===== config.mk =====
export PLATFORM = asap7
export DESIGN_NAME = branch_resolve_unit
export DESIGN_NICKNAME = d
export VERILOG_FILES = /design/src/rtl/branch_resolve_unit.sv
export SDC_FILE = /design/constraint.sdc
export NUM_CORES = 1
export LEC_CHECK = 0
export CAP_MARGIN = 0
export CORE_ASPECT_RATIO = 2
export CORE_MARGIN = 1.2
export CORE_UTILIZATION = 50
export CORNER = BC
export CTS_CLUSTER_SIZE = 12
export DETAILED_ROUTE_END_ITERATION = 8
export DONT_BUFFER_PORTS = 1
export HOLD_SLACK_MARGIN = 8.0
export PLACE_DENSITY_LB_ADDON = 0.3
export SLEW_MARGIN = 20
export SYNTH_ARGS = -nofsm -noshare
export SYNTH_HDL_FRONTEND = slang
export SYNTH_SLANG_ARGS = --single-unit

===== constraint.sdc =====
# times in ps, capacitances in fF
create_clock -name clk -period 440 [get_ports clk]
set_input_delay 44 -clock clk [delete_from_list [all_inputs] [get_ports clk]]
set_output_delay 44 -clock clk [all_outputs]
set_load 5 [all_outputs]

===== src/rtl/branch_resolve_unit.sv =====
// branch_resolve_unit: ID-stage beq/bne resolution with branch-operand hazard stalls.
// Latency: redirect (pc_src/ifid_flush/pc_target) is combinational on the resolve
//   cycle. A dependent branch first stalls for 1 or 2 cycles (EX ALU / EX load).
// Backpressure: pc_write/ifid_write low plus idex_bubble high while a branch operand
//   is still in flight. The branch is then evaluated with forwarded operands.
// Optional feature: define BRANCH_STATS_EN to add saturating counters
//   stat_branches/stat_taken/stat_stalls (CNT_W bits each).
// Ports: clk/rst_n (async active-low); ID branch decode + operands; EX/MEM/WB
//   forwarding data and hazard info; PC/IF-ID/ID-EX control and redirect target out.
module branch_resolve_unit #(
  parameter int DATA_W = 32,
  parameter int REG_W  = 5,
  parameter int CNT_W  = 16
) (
  input  logic              clk,
  input  logic              rst_n,
  input  logic              id_beq,
  input  logic              id_bne,
  input  logic [REG_W-1:0]  id_rs,
  input  logic [REG_W-1:0]  id_rt,
  input  logic [DATA_W-1:0] id_rs_data,
  input  logic [DATA_W-1:0] id_rt_data,
  input  logic [DATA_W-1:0] exmem_result,
  input  logic [DATA_W-1:0] memwb_wdata,
  input  logic [1:0]        fwd_a,
  input  logic [1:0]        fwd_b,
  input  logic              idex_regwrite,
  input  logic              idex_memread,
  input  logic [REG_W-1:0]  idex_rd,
  input  logic              exmem_memread,
  input  logic [REG_W-1:0]  exmem_rd,
  input  logic [DATA_W-1:0] br_target,
  output logic              pc_write,
  output logic              ifid_write,
  output logic              idex_bubble,
  output logic              ifid_flush,
  output logic              pc_src,
  output logic [DATA_W-1:0] pc_target
`ifdef BRANCH_STATS_EN
  ,
  output logic [CNT_W-1:0]  stat_branches,
  output logic [CNT_W-1:0]  stat_taken,
  output logic [CNT_W-1:0]  stat_stalls
`endif
);

  typedef enum logic [1:0] {
    RUN     = 2'd0,
    HOLD    = 2'd1,
    RESOLVE = 2'd2
  } state_e;

  state_e state_q, state_d;

  logic              branch;
  logic              dep_ex;
  logic              dep_mem;
  logic [1:0]        need;
  logic [DATA_W-1:0] op_a;
  logic [DATA_W-1:0] op_b;
  logic              taken;
  logic              stall;
  logic              resolve;

  // CNT_W only sizes the statistics counters; a non-positive width makes no sense.
  if (CNT_W < 1) begin : g_bad_cnt_w
  end

  // $0 is never a real dependency: writes to it are discarded.
  function automatic logic dep(input logic [REG_W-1:0] x,
                               input logic [REG_W-1:0] rs,
                               input logic [REG_W-1:0] rt);
    return (x != '0) && ((x == rs) || (x == rt));
  endfunction

  assign branch  = id_beq | id_bne;
  assign dep_ex  = dep(idex_rd, id_rs, id_rt);
  assign dep_mem = dep(exmem_rd, id_rs, id_rt);

  // Stall depth: a load in EX needs two cycles before its data reaches MEM/WB,
  // an ALU result in EX or a load in MEM needs one.
  always_comb begin
    need = 2'd0;
    if (idex_memread && idex_regwrite && dep_ex) begin
      need = 2'd2;
    end else if (idex_regwrite && dep_ex) begin
      need = 2'd1;
    end else if (exmem_memread && dep_mem) begin
      need = 2'd1;
    end
  end

  // Operand select; 2'b11 falls back to the register file.
  always_comb begin
    case (fwd_a)
      2'b10:   op_a = exmem_result;
      2'b01:   op_a = memwb_wdata;
      default: op_a = id_rs_data;
    endcase
    case (fwd_b)
      2'b10:   op_b = exmem_result;
      2'b01:   op_b = memwb_wdata;
      default: op_b = id_rt_data;
    endcase
  end

  // beq wins when both decode bits are set.
  assign taken = (id_beq & (op_a == op_b)) |
                 (~id_beq & id_bne & (op_a != op_b));

  always_comb begin
    state_d = state_q;
    stall   = 1'b0;
    resolve = 1'b0;
    case (state_q)
      RUN: begin
        if (branch) begin
          if (need != 2'd0) begin
            stall   = 1'b1;
            state_d = (need == 2'd2) ? HOLD : RESOLVE;
          end else begin
            resolve = 1'b1;
          end
        end
      end
      HOLD: begin
        // Second stall cycle completes even if the branch has vanished.
        stall   = 1'b1;
        state_d = RESOLVE;
      end
      RESOLVE: begin
        // Hazard inputs are ignored here: the producer has moved on and the
        // forwarding selects now point at it.
        resolve = branch;
        state_d = RUN;
      end
      default: state_d = RUN;
    endcase
  end

  always_ff @(posedge clk or negedge rst_n) begin
    if (!rst_n) begin
      state_q <= RUN;
    end else begin
      state_q <= state_d;
    end
  end

  assign pc_write    = ~stall;
  assign ifid_write  = ~stall;
  assign idex_bubble = stall;
  assign pc_src      = resolve & taken;
  assign ifid_flush  = pc_src;
  assign pc_target   = resolve ? br_target : '0;

`ifdef BRANCH_STATS_EN
  logic [CNT_W-1:0] br_cnt_q, br_cnt_d;
  logic [CNT_W-1:0] tk_cnt_q, tk_cnt_d;
  logic [CNT_W-1:0] st_cnt_q, st_cnt_d;

  // Saturating increments: hold at all-ones instead of wrapping.
  always_comb begin
    br_cnt_d = br_cnt_q;
    tk_cnt_d = tk_cnt_q;
    st_cnt_d = st_cnt_q;
    if (resolve && !(&br_cnt_q)) br_cnt_d = br_cnt_q + CNT_W'(1);
    if (pc_src  && !(&tk_cnt_q)) tk_cnt_d = tk_cnt_q + CNT_W'(1);
    if (stall   && !(&st_cnt_q)) st_cnt_d = st_cnt_q + CNT_W'(1);
  end

  always_ff @(posedge clk or negedge rst_n) begin
    if (!rst_n) begin
      br_cnt_q <= '0;
      tk_cnt_q <= '0;
      st_cnt_q <= '0;
    end else begin
      br_cnt_q <= br_cnt_d;
      tk_cnt_q <= tk_cnt_d;
      st_cnt_q <= st_cnt_d;
    end
  end

  assign stat_branches = br_cnt_q;
  assign stat_taken    = tk_cnt_q;
  assign stat_stalls   = st_cnt_q;
`endif

endmodule

Word level (Yosys, flattened, before mapping)
Index checks and enable logic that the tools add are counted.
{ "word_totals": {"register_bits": 2, "wordCells": 53} }
{ "classes": {"eq_ne": 15, "mux": 16, "n_bitwise": 8, "n_reduce_logical": 13} }
{ "ops": {"columns": ["operator", "count"], "rows": [
  ["32-bit one-hot mux with 2 select lines", 2],
  ["32-bit equality test", 1],
  ["32-bit two-way mux", 1],
  ["32-bit inequality test", 1],
  ["5-bit equality test", 4],
  ["5-bit nonzero test", 2],
  ["2-bit equality test, second input constant", 4],
  ["2-bit two-way mux", 4],
  ["2-bit by 1-bit equality test with 1-bit output, second input constant", 3],
  ["1-bit logical AND", 6],
  ["1-bit two-way mux", 6],
  ["1-bit AND", 4],
  ["2-bit inequality test, second input constant", 2],
  ["1-bit one-hot mux with 2 select lines", 2],
  ["2-bit one-hot mux with 2 select lines", 1],
  ["2-bit zero test", 1],
  ["1-bit logical OR", 2],
  ["1-bit NOT", 2],
  ["1-bit OR", 2],
  ["2-bit AND reduction", 1],
  ["2-bit nonzero test", 1]
]} }

Depth between registers and ports, before layout
Gate-level depths: netlist of the first run.
{ "logic_depth": {"ltp_word": 12, "mapped_depth": 11, "ltp_nobuf": 8} }

Worst setup path after synthesis of the first run
Ideal clock, no wire load.
{ "synth_path": {"path_kind": "input-to-output", "start": "input fwd_b[1]", "end": "output pc_src", "arrival_ps": 256.9, "required_time_ps": 396.0, "setup_slack_ps": 139.1, "stages": 11, "path_cell_list": "BUFx6f -> BUFx6f -> NAND2x1 -> OA211x2 -> AO21x1 -> XOR2x2 -> OR4x1 -> OR4x1 -> OAI21x1 -> AND3x2 -> BUFx2"} }
{ "synth_via": {"elab_chain_cells": 6, "elab_cells_between_ends": 9, "classes_between": "eq/ne: 4; mux: 1; bitwise: 4"} }
{ "synth_rtl": {"columns": ["item", "line_no", "rtl"], "rows": [
  ["start, declared", "26", "input logic [1:0] fwd_b,"],
  ["2-bit by 1-bit equality test with 1-bit output / 2-bit equality test (equally long branches)", "100", "case (fwd_b)"],
  ["32-bit one-hot mux with 2 select lines (*)", "100", null],
  ["32-bit equality test / 32-bit inequality test (equally long branches)", "108, 109", null],
  ["1-bit AND, on equally long branches", "108, 109", null],
  ["1-bit OR (*)", "108", "assign taken = (id_beq & (op_a == op_b)) |"],
  ["1-bit AND (*)", "152", "assign pc_src = resolve & taken;"],
  ["end, declared", "37", "output logic pc_src,"]
]} }
Every way passes the cells marked *; elsewhere a longest branch is shown, timed or not.

Worst setup path after layout of the first run
{ "layout_path": {"start": "input fwd_a[0]", "end": "output pc_src"} }
{ "layout_via": {"elab_chain_cells": 6, "elab_cells_between_ends": 9, "classes_between": "eq/ne: 4; mux: 1; bitwise: 4"} }
{ "layout_rtl": {"columns": ["item", "line_no", "rtl"], "rows": [
  ["start, declared", "25", "input logic [1:0] fwd_a,"],
  ["2-bit by 1-bit equality test with 1-bit output / 2-bit equality test (equally long branches)", "95", "case (fwd_a)"],
  ["32-bit one-hot mux with 2 select lines (*)", "95", null],
  ["32-bit equality test / 32-bit inequality test (equally long branches)", "108, 109", null],
  ["1-bit AND, on equally long branches", "108, 109", null],
  ["1-bit OR (*)", "108", null],
  ["1-bit AND (*)", "152", null]
]} }
Marked as above.

==> results.tsv, run 1 <==
metric	value	unit
status	complete, no violations	
post-synth top area share	0.216	
core area	100	um2
WL M3	712	um
clk slew on worst S/H paths	7	ps
Final Hold Viols	0	
crit path cell chain	INVx2 > OA211x2 > AO21x1 > XOR2x2 > OR4x1 > OR4x1 > OR3x1 > AND3x2	
Setup crit start kind	input pin	
vias in the first global route	4401	
vias after detailed routing	4405	
# diodes	0	
Core Util, Final	0.513	
Port Buffers	0	
period utilisation layout	0.742	
Simple-Gate Fraction of Synth Area	0.316	
Synthesis Warnings	1	
RSZ-0062 raised after global routing	false	
worst setup path category	in -> out	
DIE WIDTH	9.60	um
worst reg2reg path startpoint	state_q[1]	
Tmin final	326	ps
Die Area	161	um2
Synth cell types	25	
Max stage delay on crit path	44	ps
Iter 0 DRT Violations	113	
Leak	32.9	nW
Final #Nets	703	
setup tns final	0	ps
post-synthesis xor/xnor area fraction	0.161	
P per Cell Area	3860	mW/mm2
later-pin clock latency in the skew report	32	ps
Synth area leader	AO21x1	
syn_area_per_cell	0.0944	um2
clk sinks	2	
post-synthesis cell count	549	
Wirelength per Cell	2.44	um
fraction of the mapped netlist area in adder cells	0	
Final Max Tran Viols	0	
Worst Path Required	396	ps
sequential area share after synthesis	0.0146	
CP startpoint	fwd_a[0]	
CTS H-tree depth	1	
crit path capture type	primary output	
Setup Skew	0.411	ps
Crit-path slowest cell	OA211x2	
CP most frequent cell	OR4x1	
largest family of logic cells by synthesized area	compound AO/OA/AOI/OAI gates	
grt ovf	0	
max reg flops	2	
CP max FO	33	
CTS tree	done	
worst hold margin	15.3	ps
DRC violations left	0	
first-pass GRT wire length	2170	um
Worst Path Buf+Inv	1	
Root Driver	BUFx4	
Final setup viols	0	
CTS Buffer Depth	2	
Peak VDD IR	804	uV
die height	16.8	um
Via density	7.17	
drt first pass iters	4	
area grow syn2layout	-0.929	%
ranking of synthesized cells by area	AO21x1, OA211x2, NOR2x1	
Worst-Margin Slew	139	ps
Post-DP HPWL	1250	um
Tot GR Track Use	0.107	
biggest registers after layout	state_q x2	
Largest Register	state_q	
Top Family by Delay on Critical Path	simple AND/OR/NAND/NOR gates	
class of the worst hold path	in -> async	
FP Rows	52	
compound-cell area share of the yosys netlist	0.372	
Top Layer Used	M5	
gp weighted congestion	0.607	
share of cells above drive strength 1	0.316	
arrival time at the worst endpoint	282	ps
WL M2	356	um
WL M4	240	um
MaxCap Viol Count	0	
initial core utilization	0.518	
post-route ant nets	0	
Yosys reg bits	2	
largest net degree at the start of global routing	129	
synthesized area	51.8	um2
DRT Wirelength	1500	um
CTS Buf Count	3	
fmax	3060	MHz
slew margin rel.	0.567	
Top Ports	228	
-- Yosys cell counts --
library cell,number
AND2x2,33
AND3x1,2
AND3x2,1
AND5x1,4
AO21x1,128
AOI22x1,1
BUFx2,29
BUFx3,6
BUFx4f,3
BUFx6f,7
DFFASRHQNx1,2
INVx1,67
INVx2,2
NAND2x1,64
NOR2x1,65
OA211x2,66
OA21x2,1
OAI21x1,1
OR2x2,1
OR3x1,1
OR4x1,10
OR5x1,2
TIEHIx1,1
XNOR2x2,20
XOR2x2,32
-- area by class of cell --
cell class / instances / area [um2]
clock buffers: 3 / 0.306
fillers: 575 / 48.8
inverters: 69 / 3.05
multi-input cells: 432 / 43.9
flip-flops and latches: 2 / 0.758
well taps: 104 / 3.03
tie cells: 2 / 0.0875
repair buffers: 2 / 0.146
-- kinds of logic (layout without fill, tap and decap cells) --
group,Yosys count,in the layout
and+or+nand+nor,183,183
xor gates and xnor gates,52,52
AOI/OAI and AO/OA,197,197
other,1,2
buffers and inverters,114,74
DFF,2,2
-- layout by cell type (no fill, tap or decap), drive strengths merged --
cell type  instances
NOR2              65
AND3               3
OAI21              1
XNOR2             20
AND5               4
XOR2              32
OR4               10
NAND2             64
OR2                1
OR3                1
OA211             66
OA21               1
AO21             128
TIEHI              2
DFFASRHQN          2
AND2              33
BUF                5
INV               69
AOI22              1
OR5                2
-- report_power, final --
group / leakage (nW) / internal [W] / total, W / switching [W]
sequential: 0.200 / 0.00000418 / 0.00000435 / 0.000000166
clock: 0.228 / 0.0000161 / 0.0000201 / 0.00000399
combinational: 32.5 / 0.000103 / 0.000173 / 0.0000701
total: 32.9 / 0.000124 / 0.000198 / 0.0000743
-- metrics by stage --
step                      power [W]  instances  worst slack [ps]  area [um2]
final                      0.000198        614               114        51.3
after CTS                  0.000198        614               127        51.3
after detailed placement   0.000177        609               126        50.9
after global routing       0.000205        614               109        51.3
after floorplan            0.000193        550               139        51.8
after global placement     0.000176        609               127        50.9
-- final timing paths --
path / endpoint / slack (ps) / cells after the start
worst max-delay path: pc_src / 114 / 8
worst min-delay path: state_q[0] / 15 / 2
worst max register to register: state_q[0] / 269 / 4
worst min register to register: state_q[1] / 60 / 2
max in group asynchronous: state_q[1] / 414 / 2
min in group clk: state_q[0] / 25 / 2
-- layer usage --
layer,global-route usage,vias up
M7,0,-
M6,0,0
M5,0.0730,0
M4,0.0722,148
M3,0.226,368
M2,0.151,2131
M1,-,1758
-- what timing repair did --
| item | in CTS | in global routing |
|---|---|---|
| endpoints found under the hold margin | 2 | 0 |
| setup buffers | 0 | 0 |
| hold buffers | 2 | 0 |
| resized for setup | 0 | 0 |
(Power assumes the default switching activity.)
==> run 2, diff against run 1 <==
Clock period 440 ps to 315 ps, I/O delays scaled along.
==> results.tsv, run 2 (synthesis gave the netlist of run 1 again) <==
metric	value	unit
Worst-Margin Slew	226	ps
dpl ws	31.3	ps
Final setup viols	2	
post-CTS sizing	0	
vias after detailed routing	4570	
grt ovf	0	
Port Buffers	0	
biggest registers after layout	state_q x2	
fmax	2970	MHz
CTS Buf Count	3	
CTS tree	done	
DRT Wirelength	1550	um
CP max FO	128	
Post-DP Area	51.0	um2
Root Driver	BUFx4	
Leak	33.1	nW
drt first pass iters	4	
first-pass GRT wire length	2250	um
Setup crit start kind	input pin	
Hold Crit Start	idex_memread	
Peak VDD IR	973	uV
gp weighted congestion	0.602	
core area	100	um2
multi-input logic area	43.9	um2
final worst setup slack	-21.8	ps
status	finished with violations	
vias in the first global route	4574	
Final Max Tran Viols	0	
post-route cell area	51.5	um2
clk sinks	2	
Largest Register	state_q	
worst reg2reg setup slack	143	ps
later-pin clock latency in the skew report	32	ps
Placed Cells	610	
worst reg2reg path startpoint	state_q[1]	
Top Ports	228	
most common cell after layout, fill and taps aside	AO21x1	
DIE WIDTH	9.60	um
MaxCap Viol Count	0	
class of the worst hold path	in -> reg	
most frequent cells in the layout	AO21x1, INVx1, OA211x2	
area grow syn2layout	-0.620	%
Wirelength per Cell	2.51	um
FP Rows	52	
CP startpoint	fwd_b[1]	
Final Hold Viols	0	
Via density	7.42	
Die Area	161	um2
Non-Filler Instances	616	
Iter 0 DRT Violations	96	
die height	16.8	um
crit path capture type	primary output	
Worst R2R Path Depth	4	
initial core utilization	0.518	
Final #Nets	705	
max reg flops	2	
Tot Pwr	0.000279	W
setup tns final	-43.6	ps
fill count	590	
CTS Buffer Depth	2	
setup bufs post-CTS	0	
CTS H-tree depth	1	
failing checks	negative setup slack	
slew margin rel.	0.295	
Worst Path Required	284	ps
Setup Skew	0.291	ps
period utilisation layout	1.07	
arrival time at the worst endpoint	305	ps
Tot GR Track Use	0.110	
Sequential Area	0.758	um2
DRC violations left	0	
largest net degree at the start of global routing	129	
Hold Path Depth	2	
RSZ-0062 raised after global routing	false	
Tmin final	337	ps
P per Cell Area	5420	mW/mm2
Hold Path Sink	state_q[0]	
worst setup path category	in -> out	
RR Endpoint	state_q[0]	
share of cells above drive strength 1	0.318	
Post-CTS Hold Buffers	3	
post-route ant nets	0	
# diodes	0	
Post-DP HPWL	1280	um
clk slew on worst S/H paths	7	ps
-- run 2: cell type report --
type                    instances  share of cell area
clock buffers                   3             0.00595
inverters                      69              0.0592
repair buffers                  4             0.00595
multi-input cells             432               0.854
tie cells                       2             0.00170
well taps                     104              0.0589
flip-flops and latches          2              0.0147
-- run 2: worst max-delay path, stage by stage --
cell	delay [ps]
NAND2x1	37
OA211x2	24
AO21x1	14
XOR2x2	20
OR4x1	28
OR4x1	28
OAI21x1	10
AND3x2	36
-- run 2: worst max path at each step --
stage	endpoint	slack [ps]	cells after the start
6_report	pc_src	-22	8
5_1_grt	pc_src	7	8
4_1_cts	pc_src	32	8
3_5_place_dp	pc_src	31	8
3_3_place_gp	pc_src	31	8
2_1_floorplan	pc_src	39	11
-- run 2: layer usage --
metal / up-vias / share of wire / wire (um) / track usage
M7: - / 0 / 0 / 0
M6: 6 / 0.0026 / 4 / 0.00328
M5: 4 / 0.14 / 219 / 0.0884
M4: 152 / 0.15 / 235 / 0.0685
M1: 1762 / - / - / -
M2: 2280 / 0.24 / 365 / 0.157
M3: 366 / 0.47 / 725 / 0.224
-- run 2: through the flow --
step,util,hold WS [ps]
after global placement,0.509,14.7
final,0.514,12.3
after floorplan,-,14.6
after detailed placement,0.509,14.7
after global routing,0.514,13.1
after CTS,0.514,12.2
-- run 2: where the power goes --
group | internal [W] | switching, W | leakage, nW
Combinational | 0.000146 | 0.0000996 | 32.6
Sequential | 0.00000584 | 0.000000234 | 0.200
Clock | 0.0000225 | 0.00000516 | 0.228
Total | 0.000174 | 0.000105 | 33.1
==> run 3, diff against run 2 <==
==> constraint.sdc (replaced) <==
# times in ps, capacitances in fF
create_clock -name clk -period 315 [get_ports clk]
set_input_delay 0 -clock clk [delete_from_list [all_inputs] [get_ports clk]]
set_output_delay 0 -clock clk [all_outputs]
set_load 1 [all_outputs]
==> results.tsv, run 3 (synthesis gave the netlist of run 1 again) <==
metric	value	unit
Seq pwr share	0.024	
Worst Path Required	315	ps
Comb power frac	0.869	
most frequent cells in the layout	AO21x1, INVx1, OA211x2	
DIE WIDTH	9.60	um
Crit-path slowest cell	OR4x1	
later-pin clock latency in the skew report	32	ps
first-pass GRT wire length	2270	um
Post-DP HPWL	1280	um
Psw	0.0000825	W
initial core utilization	0.518	
Worst-Margin Slew	124	ps
slew margin rel.	0.613	
gp weighted congestion	0.595	
worst reg2reg setup slack	176	ps
worst reg2reg path startpoint	state_q[1]	
Peak VDD IR	722	uV
crit path cell chain	NAND2x1 > OA211x2 > AO21x1 > XOR2x2 > OR4x1 > OR4x1 > OR3x1 > AND3x2	
vias after detailed routing	4588	
Internal Dissipation	0.000173	W
most common cell after layout, fill and taps aside	AO21x1	
Hold Path Depth	1	
period utilisation layout	0.691	
clk sinks	2	
drt first pass iters	4	
Setup crit start kind	input pin	
biggest registers after layout	state_q x2	
CP startpoint	fwd_a[1]	
Final #Nets	714	
Die Area	161	um2
Final setup viols	0	
fmax	4590	MHz
class of the worst hold path	in -> out	
CP max FO	128	
FP Rows	52	
RR Endpoint	state_q[0]	
setup tns final	0	ps
Final Hold Viols	0	
Via density	7.34	
max reg flops	2	
DRT Wirelength	1540	um
WL M3	722	um
Root Driver	BUFx4	
WL M4	211	um
Tot Pwr	0.000256	W
Max stage delay on crit path	30	ps
CTS Buffer Depth	2	
Hold Path Sink	pc_target[21]	
WL M2	380	um
post-route ant nets	0	
CTS H-tree depth	1	
Hold Crit Start	br_target[21]	
area grow syn2layout	0.647	%
Final Max Tran Viols	0	
MaxCap Viol Count	0	
crit path capture type	primary output	
# diodes	0	
Top Ports	228	
clock network fraction of design power	0.108	
Wirelength per Cell	2.46	um
Port Buffers	0	
worst setup path category	in -> out	
core area	100	um2
arrival time at the worst endpoint	218	ps
RSZ-0062 raised after global routing	false	
grt ovf	0	
CTS Buf Count	3	
setup bufs post-CTS	0	
share of cells above drive strength 1	0.330	
CP most frequent cell	OR4x1	
Worst R2R Path Depth	5	
Setup Skew	0.320	ps
vias in the first global route	4574	
status	complete, no violations	
Leak	33.5	nW
Iter 0 DRT Violations	76	
worst hold margin	12.9	ps
DRC violations left	0	
Tmin final	218	ps
P per Cell Area	4910	mW/mm2
Largest Register	state_q	
die height	16.8	um
sw frac	0.323	
CTS tree	done	
Tot GR Track Use	0.111	
largest net degree at the start of global routing	129	
-- run 3: changes by cell type in the layout (fill, tap and decap cells not counted), sizes merged --
| cell | previous run | this run |
|---|---|---|
| BUF | 7 | 16 |
-- run 3: per-layer routing --
layer  track usage  vias to the layer above
M1               -                     1780
M2           0.169                     2269
M4          0.0594                      155
M6         0.00574                        6
M3           0.225                      374
M5          0.0866                        4
M7               0                        -
-- run 3: stage by stage --
stage | worst slack [ps] | util | instance area [um2] | instances
4_1_cts | 104 | 0.521 | 52.1 | 625
2_1_floorplan | 116 | - | 51.8 | 550
3_5_place_dp | 103 | 0.509 | 51.0 | 610
6_report | 97.2 | 0.521 | 52.1 | 625
5_1_grt | 91.6 | 0.521 | 52.1 | 625
3_3_place_gp | 104 | 0.509 | 51.0 | 610
-- run 3: final cells by class --
type	count	area, um2
tap	104	3.03
fill	596	47.9
multi-input combinational	432	43.9
sequential	2	0.758
timing repair buffer	13	0.962
inverter	69	3.05
tie	2	0.0875
clock buffer	3	0.306
-- run 3: worst max path at each step --
stage	to	slack [ps]	cells after the start
3_3_place_gp	pc_src	104	8
5_1_grt	pc_src	92	8
2_1_floorplan	pc_src	116	11
6_report	pc_src	97	8
4_1_cts	pc_src	104	8
3_5_place_dp	pc_src	103	8
-- run 3: power by group through the flow --
stage,combinational [W],clock [W],sequential [W]
4_1_cts,0.000222,0.0000276,0.00000606
3_5_place_dp,0.000219,0,0.00000614
3_3_place_gp,0.000217,0,0.00000613
2_1_floorplan,0.000240,0,0.00000612
5_1_grt,0.000232,0.0000288,0.00000608
6_report,0.000222,0.0000275,0.00000606
-- run 3: critical path: cells and delay by family --
kind / cells / cell delay, ps
AND/OR/NAND/NOR: 5 / 120
AO/OA/AOI/OAI: 2 / 36
XOR/XNOR: 1 / 20
-- run 3: repair_timing --
item | 4_1_cts | 5_1_grt
hold buffers | 12 | 0
resized for setup | 0 | 0
endpoints found under the setup margin | 0 | 0
endpoints found under the hold margin | 4 | 0
